<file path="src/rtl/pe_operand_collector_pkg.sv">
// Shared types and constants for the PE operand collector: source selects,
// FSM states and neighbour port indices.
package pe_operand_collector_pkg;

  typedef enum logic [2:0] {
    SRC_N     = 3'd0,
    SRC_E     = 3'd1,
    SRC_S     = 3'd2,
    SRC_W     = 3'd3,
    SRC_CONST = 3'd4,
    SRC_NONE  = 3'd5
  } src_sel_e;

  typedef enum logic {
    StCollect = 1'b0,
    StIssue   = 1'b1
  } opcoll_state_e;

  localparam int unsigned PortN    = 0;
  localparam int unsigned PortE    = 1;
  localparam int unsigned PortS    = 2;
  localparam int unsigned PortW    = 3;
  localparam int unsigned NumPorts = 4;

  // Encodings above SRC_CONST all mean the slot is not used.
  function automatic logic src_is_used(input logic [2:0] sel);
    return sel <= SRC_CONST;
  endfunction

endpackage

</file>
<file path="src/rtl/opcoll_slot.sv">
// One operand slot: selects its source, captures a tagged token or the
// constant into a holding register and tracks the full flag.
module opcoll_slot
  import pe_operand_collector_pkg::*;
#(
  parameter int unsigned DATA_WIDTH = 32
) (
  input  logic                               clk,
  input  logic                               reset,
  input  logic [2:0]                         sel_i,
  input  logic [NumPorts-1:0][DATA_WIDTH:0]  port_tok_i,
  input  logic [DATA_WIDTH-1:0]              const_i,
  input  logic                               capture_en_i,
  input  logic                               clear_i,
  output logic                               full_o,
  output logic [DATA_WIDTH-1:0]              data_o,
  output logic [NumPorts-1:0]                take_o
);

  logic                  full_q;
  logic [DATA_WIDTH-1:0] data_q;
  logic                  src_valid;
  logic [DATA_WIDTH-1:0] src_data;
  logic [NumPorts-1:0]   src_port;
  logic                  capture;

  always_comb begin
    src_valid = 1'b0;
    src_data  = '0;
    src_port  = '0;
    case (sel_i)
      SRC_N, SRC_E, SRC_S, SRC_W: begin
        src_valid             = port_tok_i[sel_i[1:0]][DATA_WIDTH];
        src_data              = port_tok_i[sel_i[1:0]][DATA_WIDTH-1:0];
        src_port[sel_i[1:0]] = 1'b1;
      end
      SRC_CONST: begin
        src_valid = 1'b1;
        src_data  = const_i;
      end
      default: ;
    endcase
  end

  assign capture = capture_en_i & src_is_used(sel_i) & ~full_q & src_valid;
  assign take_o  = capture ? src_port : '0;

  always_ff @(posedge clk) begin
    if (reset || clear_i) begin
      full_q <= 1'b0;
      data_q <= '0;
    end else if (capture) begin
      full_q <= 1'b1;
      data_q <= src_data;
    end
  end

  assign full_o = full_q;
  assign data_o = data_q;

endmodule

</file>
<file path="src/rtl/pe_operand_collector.sv">
// Collects up to three tagged operands from N/E/S/W neighbours or a constant and
// issues them to the ALU. Define OPCOLL_TIMEOUT_EN to abandon stuck partial collections.
module pe_operand_collector
  import pe_operand_collector_pkg::*;
#(
  parameter int unsigned DATA_WIDTH     = 32,
  parameter int unsigned TIMEOUT_CYCLES = 255
) (
  input  logic                  clk,
  input  logic                  reset,
  input  logic [DATA_WIDTH:0]   in_n,
  input  logic [DATA_WIDTH:0]   in_e,
  input  logic [DATA_WIDTH:0]   in_s,
  input  logic [DATA_WIDTH:0]   in_w,
  output logic [3:0]            in_ack,
  input  logic [2:0]            cfg_lhs_sel,
  input  logic [2:0]            cfg_rhs_sel,
  input  logic [2:0]            cfg_shift_sel,
  input  logic [5:0]            cfg_operation,
  input  logic [DATA_WIDTH-1:0] cfg_const,
  output logic [DATA_WIDTH:0]   op_LHS,
  output logic [DATA_WIDTH:0]   op_RHS,
  output logic [DATA_WIDTH:0]   op_SHIFT,
  output logic [5:0]            operation,
  output logic                  issue_valid,
  input  logic                  issue_ready,
  output logic                  err_timeout
);

  localparam int unsigned NumSlots = 3;

  opcoll_state_e                      state_q, state_d;
  logic                               cfg_latched_q;
  logic [NumSlots-1:0][2:0]           sel_q, sel_in, sel_eff;
  logic [5:0]                         opcode_q;
  logic [NumPorts-1:0][DATA_WIDTH:0]  port_tok;
  logic [NumSlots-1:0]                slot_full;
  logic [NumSlots-1:0][DATA_WIDTH-1:0] slot_data;
  logic [NumSlots-1:0][NumPorts-1:0]  slot_take;
  logic all_empty, all_used_full, done, latch, capture_en;
  logic issue_fire, timeout_fire, slot_clear;

  always_comb begin
    port_tok        = '0;
    port_tok[PortN] = in_n;
    port_tok[PortE] = in_e;
    port_tok[PortS] = in_s;
    port_tok[PortW] = in_w;
  end

  assign sel_in    = {cfg_shift_sel, cfg_rhs_sel, cfg_lhs_sel};
  assign all_empty = ~|slot_full;

  always_comb begin
    all_used_full = 1'b1;
    for (int i = 0; i < NumSlots; i++) begin
      if (src_is_used(sel_q[i]) && !slot_full[i]) all_used_full = 1'b0;
    end
  end

  // cfg_latched_q lets a configuration with no used slots still issue once.
  assign done       = (state_q == StCollect) && cfg_latched_q && all_used_full;
  assign latch      = (state_q == StCollect) && all_empty && !done;
  // Captures in the latch cycle already follow the incoming configuration.
  assign sel_eff    = latch ? sel_in : sel_q;
  assign capture_en = (state_q == StCollect) && !done && !timeout_fire;
  assign issue_fire = (state_q == StIssue) && issue_ready;
  assign slot_clear = issue_fire | timeout_fire;

  for (genvar i = 0; i < NumSlots; i++) begin : g_slot
    opcoll_slot #(
      .DATA_WIDTH(DATA_WIDTH)
    ) u_slot (
      .clk          (clk),
      .reset        (reset),
      .sel_i        (sel_eff[i]),
      .port_tok_i   (port_tok),
      .const_i      (cfg_const),
      .capture_en_i (capture_en),
      .clear_i      (slot_clear),
      .full_o       (slot_full[i]),
      .data_o       (slot_data[i]),
      .take_o       (slot_take[i])
    );
  end

  // Ack is combinational: the token is consumed on the same edge it is captured.
  always_comb begin
    in_ack = '0;
    for (int i = 0; i < NumSlots; i++) in_ack |= slot_take[i];
    if (reset) in_ack = '0;
  end

  always_comb begin
    state_d = state_q;
    unique case (state_q)
      StCollect: if (done) state_d = StIssue;
      StIssue:   if (issue_ready) state_d = StCollect;
      default:   state_d = StCollect;
    endcase
  end

  always_ff @(posedge clk) begin
    if (reset) begin
      state_q       <= StCollect;
      cfg_latched_q <= 1'b0;
      sel_q         <= {NumSlots{3'(SRC_NONE)}};
      opcode_q      <= '0;
    end else begin
      state_q <= state_d;
      if (latch) begin
        cfg_latched_q <= 1'b1;
        sel_q         <= sel_in;
        opcode_q      <= cfg_operation;
      end else if (slot_clear) begin
        cfg_latched_q <= 1'b0;
      end
    end
  end

  assign issue_valid = (state_q == StIssue);
  assign op_LHS      = issue_valid ? {slot_full[0], slot_data[0]} : '0;
  assign op_RHS      = issue_valid ? {slot_full[1], slot_data[1]} : '0;
  assign op_SHIFT    = issue_valid ? {slot_full[2], slot_data[2]} : '0;
  assign operation   = issue_valid ? opcode_q : '0;

`ifdef OPCOLL_TIMEOUT_EN
  localparam int unsigned CntW = (TIMEOUT_CYCLES > 1) ? $clog2(TIMEOUT_CYCLES) : 1;

  logic [CntW-1:0] tmo_cnt_q;
  logic            err_q;
  logic            partial;

  assign partial      = (state_q == StCollect) && !all_empty && !all_used_full;
  assign timeout_fire = partial && (tmo_cnt_q == CntW'(TIMEOUT_CYCLES - 1));

  always_ff @(posedge clk) begin
    if (reset) begin
      tmo_cnt_q <= '0;
      err_q     <= 1'b0;
    end else begin
      if (!partial || timeout_fire) tmo_cnt_q <= '0;
      else                          tmo_cnt_q <= tmo_cnt_q + 1'b1;
      if (timeout_fire) err_q <= 1'b1;
    end
  end

  assign err_timeout = err_q;
`else
  logic unused_timeout_cfg;
  assign unused_timeout_cfg = ^TIMEOUT_CYCLES;
  assign timeout_fire       = 1'b0;
  assign err_timeout        = 1'b0;
`endif

endmodule
</file>
<file path="config.mk">
export PLATFORM = asap7
export DESIGN_NAME = pe_operand_collector
export DESIGN_NICKNAME = d
export VERILOG_FILES = /design/src/rtl/pe_operand_collector_pkg.sv /design/src/rtl/opcoll_slot.sv /design/src/rtl/pe_operand_collector.sv
export SDC_FILE = /design/constraint.sdc
export NUM_CORES = 1
export LEC_CHECK = 0
export BUFFER_PORTS_ARGS = -buffer_cell BUFx2_ASAP7_75t_R
export CORE_ASPECT_RATIO = 1.25
export CORE_MARGIN = 1
export CORE_UTILIZATION = 50
export CORNER = TC
export CTS_BUF_LIST = BUFx8_ASAP7_75t_R
export DETAILED_ROUTE_END_ITERATION = 8
export PLACE_DENSITY = 0.79
export SYNTH_ARGS = -nofsm -noshare
export SYNTH_HDL_FRONTEND = slang
export SYNTH_HIERARCHICAL = 1
export SYNTH_MINIMUM_KEEP_SIZE = 0
export SYNTH_SLANG_ARGS = --single-unit
export TNS_END_PERCENT = 100
</file>
<file path="constraint.sdc">
# times in ps, capacitances in fF
create_clock -name clk -period 440 [get_ports clk]
set_clock_uncertainty 10 [all_clocks]
set_input_delay 88 -clock clk [delete_from_list [all_inputs] [get_ports clk]]
set_output_delay 88 -clock clk [all_outputs]
set_load 2 [all_outputs]
</file>
==> results of run 1 <==
## registers in the layout, indices dropped and copies added (netlist names)
signal / flops
cfg_latched_q: 1
g_slot.u_slot/data_o: 96
g_slot.u_slot/full_o: 3
issue_valid: 1
opcode_q: 6
sel_q: 9
## cell type report
type	instances	area, um^2	area share, %
Clock buffer	18	3.149	1.825
Clock inverter	14	1.283	0.7434
Inverter	128	5.788	3.354
Multi-Input combinational cell	904	93.04	53.90
Sequential cell	116	33.84	19.61
Tap cell	138	4.024	2.331
Tie cell	1	0.04374	0.02534
Timing Repair Buffer	381	31.43	18.21
## worst paths after layout
check | start | endpoint | slack [ps]
min reg2reg | opcode_q[5]$_SDFFE_PP0P_ | opcode_q[5]$_SDFFE_PP0P_ | 51
min | issue_ready | issue_valid$_SDFF_PP0_ | 42
max | issue_valid$_SDFF_PP0_ | in_ack[3] | -110
max reg2reg | issue_valid$_SDFF_PP0_ | g_slot[2].u_slot/data_o[28]$_SDFFE_PP0P_ | -12
## logic make-up (layout without fill, tap and decap cells)
family | Yosys count | in the layout | synth area share [%]
AO/OA/AOI/OAI | 556 | 556 | 43.55
AND/OR/NAND/NOR | 348 | 348 | 21.61
buffers and inverters | 237 | 541 | 10.96
flip-flops | 116 | 116 | 23.85
other | 1 | 1 | 0.03084
## routing by layer
metal,wire [um],share of wire (%),global-route usage [%]
M5,205,4.7,4.570
M2,1391,32,30.26
M6,0,0,0
M7,0,0,0
M4,614,14,4.930
M3,2118,49,29.89
## critical path, cell delays in order (launching register included)
cell and delay (ps):
DFFHQNx2 75, BUFx3 29, AND4x2 24, OA211x2 41, AO21x2 35, AND2x4 23, AOI21x1 14, AOI211x1 40
AND3x1 32, OR3x1 30, AND2x2 23, BUFx6f 18
## cells in the final DEF, fill, tap and decap left out, types with 2 or more instances in the layout
master and n:
AND2x2 304, AND2x4 6, AND2x6 2, AND3x1 12
AO211x2 10, AO21x1 299, AO21x2 6, AO22x1 101
AO22x2 92, AOI211x1 10, AOI21x1 7, BUFx12f 4
BUFx2 287, BUFx3 62, BUFx4f 2, BUFx6f 24
BUFx8 18, DFFHQNx1 115, INVx1 121, INVx2 7
INVx4 6, INVx5 5, NOR2x1 12, NOR2x2 3
OA211x2 15, OA21x2 11, OAI21x1 3, OR2x2 3
OR3x1 4
## repair_timing
item / 4_1_cts / 5_1_grt
pin swaps: 15 / 19
setup buffers: 7 / 3
gates resized for setup: 16 / 26
gates cloned: 0 / 4
endpoints found under the setup margin: 73 / 89
## through the flow
step	std cells	util, %	hold slack [ps]	instance area, um^2
after floorplan	1258	-	47.32	141.9
after global placement	1656	59.14	49.94	165.4
after detailed placement	1656	59.14	49.21	165.4
after CTS	1695	61.11	40.27	170.9
after global routing	1700	61.71	38.63	172.6
final	1700	61.71	41.97	172.6
==> summary.txt, run 1 <==
Drt
  • Pre-antenna DRT Iters: 4
  • Post-DRT Antenna Nets: 0
  • Vias post-DR: 13062
  • First DRT Iteration DRCs: 321
  • DR vias/cell: 7.684
  • # DRC: 0
  • DRT Wirelength: 4329 um
  • Routed wire per std cell: 2.546 um

Clock tree
  • Clock latency at the later pin of the worst-skew pair: 65 ps
  • Total CTS buffers: 17
  • Clk pin slew, worst setup/hold paths: 17 ps
  • Root buffer cell: BUFx8
  • Clock buffer depth: 2
  • CTS tree: done
  • Clk sinks: 116
  • Post-CTS Hold Fix Bufs: 0
  • CTS H-tree depth: 4

Cells and area
  • Syn-to-layout area delta: 21.69%
  • Layout filler cell count: 1502
  • Final nets: 1731
  • Antenna diodes: 0
  • Ratio of cells with drive above 1 in the final layout: 55.95%

Timing
  • Final setup vio count: 26
  • Slew @ Worst Pin: 176.5 ps
  • Fin. Hold Viols: 0
  • Headroom to the max-slew limit: 44.83%
  • Slew Limit Fails: 0
  • Final WS setup: -110.2 ps
  • Final min period: 550.2 ps
  • Period utilization: 125.1%
  • Setup TNS: -541.2 ps
  • RSZ-0062 raised after global routing: true
  • F_max: 1817 MHz

Setup path
  • Crit start category: register
  • R2r worst-path depth: 10
  • Worst Path Arrival: 452 ps
  • CP max FO: 8
  • CP required: 342 ps
  • Critical Path Sink Type: output port
  • Crit Path Category: register to output port

Yosys
  • Flops & latches, synth: 116
  • Synth warnings: 35
  • Count leader, synth: AND2x2
  • Synth Instances: 1258
  • Ranking of synthesized cells by area: DFFHQNx1 (24%), AND2x2 (19%), AO21x1 (19%)
  • Post-synth top area cell: DFFHQNx1
  • Synth async-reset ratio: 0%
  • Syn Area/Cell: 0.1127 um^2
  • Seq/Total Area, Yosys: 23.85%
  • Most frequent cells after synthesis: AND2x2 (309), AO21x1 (302), INVx1 (124)
  • Top-area cell type share of the netlist area: 23.85%
  • Mapped Area: 141.8 um^2
  • Synth cell types: 29
  • Syn Nets: 1440
  • Top FF cell, synth: DFFHQNx1

Floorplan
  • Initial Util: 50.71%
  • Rows: 69
  • Top Ports: 293
  • Core area: 279.7 um^2
  • Die Area: 355.4 um^2
  • Die height: 20.83 um
  • Die X: 17.06 um

Outcome
  • Failing checks: setup timing
  • Status: finished, violations left

Global routing
  • Largest net degree at the start of global routing: 53
  • Aggregate global routing overflow: 0
  • First-pass GRT wire length: 6355 um
  • Number of global-route vias before repair: 12133
  • GR Util All Layers: 14.34%

Place
  • Setup slack after placement: -63.11 ps
  • Port bufs: 291
  • Routability cong.: 0.5814
  • Dpl hpwl: 3229 um

Flow run
  • # Max-Cap Violations: 0

Hold path
  • Worst hold path depth: 3
  • Worst hold-check path type: primary input to register
Power of run 1 is left out: the tool's default activity adds up to more than one toggle a clock period on the data nets, which glitch-free logic cannot reach.
==> run 2, diff against run 1 <==
Settings changed: CORE_MARGIN 1 to 1.2, GPL_TIMING_DRIVEN set to 0.
==> summary.txt, run 2 (synthesized netlist as in run 1, its figures left out) <==
Cells and area
  • Final core occ: 64.02% (was 61.71%)
  • Largest register FFs: 96 (unchanged)
  • Final Instance Area: 179.0 um^2 (was 172.6 um^2)
  • Antenna diodes: 0 (unchanged)
  • Syn-to-layout area delta: 26.23% (was 21.69%)
  • Most common cell after layout, fill and taps aside: BUFx2 (was AND2x2)
  • Final nets: 1792 (was 1731)
  • Ratio of cells with drive above 1 in the final layout: 57.55% (was 55.95%)
  • Most frequent cells in the layout: BUFx2 (354), AO21x1 (300), AND2x2 (298) (was AND2x2 (304), AO21x1 (299), BUFx2 (287))

Setup path
  • Most used cell, CP: BUFx6f
  • Slowest library cell on the worst path: DFFHQNx1 (was DFFHQNx2)
  • Worst r2r dst: g_slot[2].u_slot/data_o[6]$_SDFFE_PP0P_ (was g_slot[2].u_slot/data_o[28]$_SDFFE_PP0P_)
  • CP max FO: 7 (was 8)
  • Max stage delay on crit path: 55 ps (was 75 ps)
  • R2r setup slk: -29 ps (was -12 ps)
  • Crit Path Category: register to output port (unchanged)
  • R2r worst-path depth: 16 (was 10)
  • Worst Path Arrival: 482 ps (was 452 ps)
  • CP Cell Sequence: BUFx12 > INVx8 > OR4x1 > AO21x1 > BUFx6f > BUFx12f > AO21x2 > AND2x4 > AOI21x1 > AOI211x1 > AND3x1 > OR3x1 > AND2x2 > BUFx6f (was BUFx3 > AND4x2 > OA211x2 > AO21x2 > AND2x4 > AOI21x1 > AOI211x1 > AND3x1 > OR3x1 > AND2x2 > BUFx6f)
  • Critical Path Sink Type: output port (unchanged)
  • CP required: 342 ps (about the same)
  • Crit start category: register (unchanged)
  • R2R Path Start: issue_valid$_SDFF_PP0_ (unchanged)

Place
  • Routability cong.: 0.6437 (was 0.5814)
  • Placed inst area: 167.1 um^2 (was 165.4 um^2)
  • Setup slack after placement: -108.3 ps (was -63.11 ps)
  • Dpl hpwl: 3654 um (was 3229 um)
  • Port bufs: 291 (unchanged)

Hold path
  • Worst hold-check path type: primary input to register (unchanged)
  • Hold Path Origin: issue_ready (unchanged)
  • Hold path endpoint: issue_valid$_SDFF_PP0_ (unchanged)
  • Worst hold path depth: 3 (unchanged)

Timing
  • Headroom to the max-slew limit: 80.47% (was 44.83%)
  • Final min period: 579.8 ps (was 550.2 ps)
  • Final setup vio count: 42 (was 26)
  • RSZ-0062 raised after global routing: true (unchanged)
  • F_max: 1725 MHz (was 1817 MHz)
  • Period utilization: 131.8% (was 125.1%)
  • Final WS setup: -139.8 ps (was -110.2 ps)
  • Slew @ Worst Pin: 62.50 ps (was 176.5 ps)
  • Fin. Hold Viols: 0 (unchanged)
  • Slew Limit Fails: 0 (unchanged)

Clock tree
  • Clk pin slew, worst setup/hold paths: 16 ps (was 17 ps)
  • CTS H-tree depth: 4 (unchanged)
  • Total CTS buffers: 17 (unchanged)
  • Clock latency at the later pin of the worst-skew pair: 65 ps (about the same)
  • Root buffer cell: BUFx8 (unchanged)
  • Clk sinks: 116 (unchanged)
  • CTS tree: done (unchanged)
  • Clock buffer depth: 2 (unchanged)

Floorplan
  • Die Area: 370.8 um^2 (was 355.4 um^2)
  • Initial Util: 50.71% (unchanged)
  • Die X: 17.46 um (was 17.06 um)
  • Core area: 279.7 um^2 (unchanged)
  • Die height: 21.23 um (was 20.83 um)
  • Rows: 69 (unchanged)
  • Top Ports: 293 (unchanged)

Flow run
  • # Max-Cap Violations: 0 (unchanged)

Drt
  • DRT Wirelength: 4777 um (was 4329 um)
  • # DRC: 0 (unchanged)
  • First DRT Iteration DRCs: 204 (was 321)
  • Vias post-DR: 13418 (was 13062)
  • Post-DRT Antenna Nets: 0 (unchanged)
  • Routed wire per std cell: 2.713 um (was 2.546 um)
  • Pre-antenna DRT Iters: 4 (unchanged)
  • DR vias/cell: 7.620 (was 7.684)

Global routing
  • First-pass GRT wire length: 6812 um (was 6355 um)
  • GR Util All Layers: 14.82% (was 14.34%)
  • Largest net degree at the start of global routing: 17 (was 53)
  • Number of global-route vias before repair: 12592 (was 12133)
  • Aggregate global routing overflow: 0 (unchanged)

Outcome
  • Failing checks: setup timing (unchanged)
  • Status: finished, violations left (unchanged)
[run 2: changes by cell type in the layout (fill, tap and decap cells not counted), moves of 4 or more]
cell,delta
BUFx3,-20
AND2x4,+5
BUFx6f,+7
AND2x2,-6
BUFx12f,+8
BUFx2,+67
INVx2,+4
[run 2: worst max-delay path: cells and delay by family, from the launching register on]
| kind | cells | cell delay [ps] |
|---|---|---|
| simple gates | 5 | 148 |
| compound gates | 4 | 116 |
| buf+inv | 5 | 93 |
| flops | 1 | 55 |
[run 2: per-layer routing]
| layer | routed length (um) | track usage (%) |
|---|---|---|
| M2 | 1489 | 29.54 |
| M4 | 666 | 5.439 |
| M3 | 2335 | 31.11 |
| M6 | 0 | 0 |
| M7 | 0 | 0 |
| M5 | 286 | 5.923 |
[run 2: final cells by class]
| cell class | instances | area [um^2] |
|---|---|---|
| Clock buffer | 17 | 2.974 |
| Tie cell | 1 | 0.04374 |
| Buffer | 107 | 10.80 |
| Sequential cell | 116 | 33.83 |
| Multi-Input combinational cell | 904 | 93.37 |
| Fill cell | 1567 | 100.6 |
| Tap cell | 138 | 4.024 |
| Timing Repair Buffer | 335 | 26.81 |
| Inverter | 128 | 5.847 |
| Clock inverter | 15 | 1.341 |
[run 2: how the worst max path moves through the flow]
stage / end / cells past startpoint / slack (ps) / from
finish: in_ack[0] / 14 / -140 / issue_valid$_SDFF_PP0_
floorplan: in_ack[3] / 14 / -51 / issue_valid$_SDFF_PP0_
detailed placement: in_ack[0] / 14 / -108 / issue_valid$_SDFF_PP0_
global placement: in_ack[0] / 14 / -106 / issue_valid$_SDFF_PP0_
global route: in_ack[0] / 14 / -154 / issue_valid$_SDFF_PP0_
CTS: in_ack[0] / 14 / -137 / issue_valid$_SDFF_PP0_
[run 2: stage by stage]
| step | hold slack [ps] | TNS (ps) | std cells |
|---|---|---|---|
| finish | 44.41 | -1290 | 1761 |
| detailed placement | 49.45 | -2809 | 1687 |
| global placement | 49.44 | -2453 | 1687 |
| floorplan | 47.32 | -201.4 | 1258 |
| CTS | 40.87 | -848.3 | 1739 |
| global route | 41.21 | -1793 | 1761 |
[run 2: repair_timing]
action                                  4_1_cts  5_1_grt
gates cloned                                  3        9
endpoints found under the setup margin       99       96
resized for setup                            45       52
hold buffers                                  0        0
setup buffers                                17       18
pin swaps                                    18       87
Power of run 2 is left out for the same reason.
==> run 3, diff against run 2 <==
Settings changed: CORE_ASPECT_RATIO 1.25 to 1.2.
==> summary.txt, run 3 (synthesized netlist as in run 1, its figures left out) <==
Outcome
  • Status: finished, violations left (unchanged)
  • Failing checks: setup timing (unchanged)

Global routing
  • First-pass GRT wire length: 6852 um (was 6812 um)
  • Number of global-route vias before repair: 12496 (was 12592)
  • Aggregate global routing overflow: 0 (unchanged)
  • Largest net degree at the start of global routing: 17 (unchanged)
  • GR Util All Layers: 14.81% (was 14.82%)

Hold path
  • Worst hold-check path type: primary input to register (unchanged)

Timing
  • Final WS setup: -141.2 ps (was -139.8 ps)
  • RSZ-0062 raised after global routing: true (unchanged)
  • Fin. Hold Viols: 0 (unchanged)
  • Final min period: 581.2 ps (was 579.8 ps)
  • Slew @ Worst Pin: 70.87 ps (was 62.50 ps)
  • Final hold slack: 45.19 ps (was 44.41 ps)
  • F_max: 1721 MHz (was 1725 MHz)
  • Headroom to the max-slew limit: 77.85% (was 80.47%)
  • Slew Limit Fails: 0 (unchanged)
  • Period utilization: 132.1% (was 131.8%)
  • Final setup vio count: 86 (was 42)

Place
  • Routability cong.: 0.6255 (was 0.6437)
  • Port bufs: 291 (unchanged)
  • Dpl hpwl: 3655 um (was 3654 um)

Cells and area
  • Largest register FFs: 96 (unchanged)
  • Syn-to-layout area delta: 26.55% (was 26.23%)
  • Most common cell after layout, fill and taps aside: BUFx2 (unchanged)
  • Ratio of cells with drive above 1 in the final layout: 57.54% (was 57.55%)
  • Final nets: 1795 (was 1792)
  • Most frequent cells in the layout: BUFx2 (352), AO21x1 (300), AND2x2 (291) (was BUFx2 (354), AO21x1 (300), AND2x2 (298))
  • Antenna diodes: 0 (unchanged)

Floorplan
  • Top Ports: 293 (unchanged)
  • Initial Util: 51.31% (was 50.71%)
  • Die height: 20.85 um (was 21.23 um)
  • Rows: 67 (was 69)
  • Core area: 276.5 um^2 (was 279.7 um^2)
  • Die Area: 370.6 um^2 (was 370.8 um^2)
  • Die X: 17.77 um (was 17.46 um)

Drt
  • DRT Wirelength: 4897 um (was 4777 um)
  • DR vias/cell: 7.785 (was 7.620)
  • M4 WL: 671 um (was 666 um)
  • Vias post-DR: 13694 (was 13418)
  • WL M3: 2358 um (was 2335 um)
  • Post-DRT Antenna Nets: 0 (unchanged)
  • Pre-antenna DRT Iters: 4 (unchanged)
  • Routed wire per std cell: 2.784 um (was 2.713 um)
  • # DRC: 0 (unchanged)
  • First DRT Iteration DRCs: 224 (was 204)
  • M2 Routed Length: 1560 um (was 1489 um)

Setup path
  • Crit Path Category: register to output port (unchanged)
  • Crit start category: register (unchanged)
  • CP max FO: 6 (was 7)
  • Worst Path Arrival: 483 ps (was 482 ps)
  • CP required: 342 ps (about the same)
  • CP Cell Sequence: BUFx12 > INVx8 > OR4x1 > AO21x1 > BUFx6f > BUFx12f > AO21x2 > AND2x4 > AOI21x1 > AOI211x1 > AND3x1 > OR3x1 > AND2x2 > BUFx3 (was BUFx12 > INVx8 > OR4x1 > AO21x1 > BUFx6f > BUFx12f > AO21x2 > AND2x4 > AOI21x1 > AOI211x1 > AND3x1 > OR3x1 > AND2x2 > BUFx6f)
  • Max stage delay on crit path: 54 ps (was 55 ps)
  • Slowest library cell on the worst path: DFFHQNx1 (unchanged)
  • Critical Path Sink Type: output port (unchanged)

Clock tree
  • CTS H-tree depth: 4 (unchanged)
  • Root buffer cell: BUFx8 (unchanged)
  • Clk sinks: 116 (unchanged)
  • Post-CTS Hold Fix Bufs: 0 (unchanged)
  • CTS tree: done (unchanged)
  • Clk pin slew, worst setup/hold paths: 16 ps (about the same)
  • Clock latency at the later pin of the worst-skew pair: 64 ps (was 65 ps)
  • Clock buffer depth: 2 (unchanged)
  • Total CTS buffers: 17 (unchanged)

Flow run
  • # Max-Cap Violations: 0 (unchanged)
## run 3: cell count changes in the layout (fill, tap and decap cells not counted), moves of 2 or more
cell | previous run | this run
INVx5 | 3 | 1
BUFx12f | 12 | 14
BUFx3 | 42 | 51
AND2x2 | 298 | 291
BUFx6f | 31 | 26
BUFx2 | 354 | 352
AND2x4 | 11 | 19
## run 3: worst paths after layout
kind                                              end                startpoint  cells after the start  slack (ps)
max                                         in_ack[0]    issue_valid$_SDFF_PP0_                     14        -141
min                            issue_valid$_SDFF_PP0_               issue_ready                      3          45
max reg2reg  g_slot[2].u_slot/data_o[12]$_SDFFE_PP0P_    issue_valid$_SDFF_PP0_                     16         -15
min reg2reg                  opcode_q[5]$_SDFFE_PP0P_  opcode_q[5]$_SDFFE_PP0P_                      1          51
## run 3: area by class of cell
class,instances,area [um^2]
buffer,107,10.77
clock inverter,13,1.050
tie,1,0.04374
multi-input combinational,904,93.75
tap,134,3.907
inverter,128,5.832
sequential,116,33.83
fill,1580,96.96
clock buffer,18,3.149
timing repair buffer,338,27.16
## run 3: what timing repair did
action,in CTS,in global routing
pin swaps,16,72
gates resized for setup,22,72
cloned,0,11
setup endpoints to repair,96,94
setup buffers,17,20
## run 3: routing by layer
metal	GRT usage, %	share of wire (%)
M2	30.08	32
M3	30.26	48
M4	5.759	14
M5	6.042	6.3
M6	0	0
M7	0	0
## run 3: stage by stage
stage                     setup TNS [ps]  utilization [%]  instances  worst slack [ps]  cell area [um^2]
after CTS                         -541.5            62.70       1731            -137.8             173.3
after global routing               -1864            64.93       1759            -155.8             179.5
final                             -971.8            64.93       1759            -141.2             179.5
after global placement             -2417            60.40       1683            -105.8             167.0
after floorplan                   -201.4                -       1258            -51.37             141.9
after detailed placement           -2616            60.40       1683            -106.4             167.0
## run 3: worst max-delay path: cells and delay by family, from the launching register on
family                 cells  cell delay [ps]
and+or+nand+nor            5              147
buffers and inverters      5               94
AOI/OAI and AO/OA          4              119
DFF                        1               54
Power of run 3 is left out for the same reason.
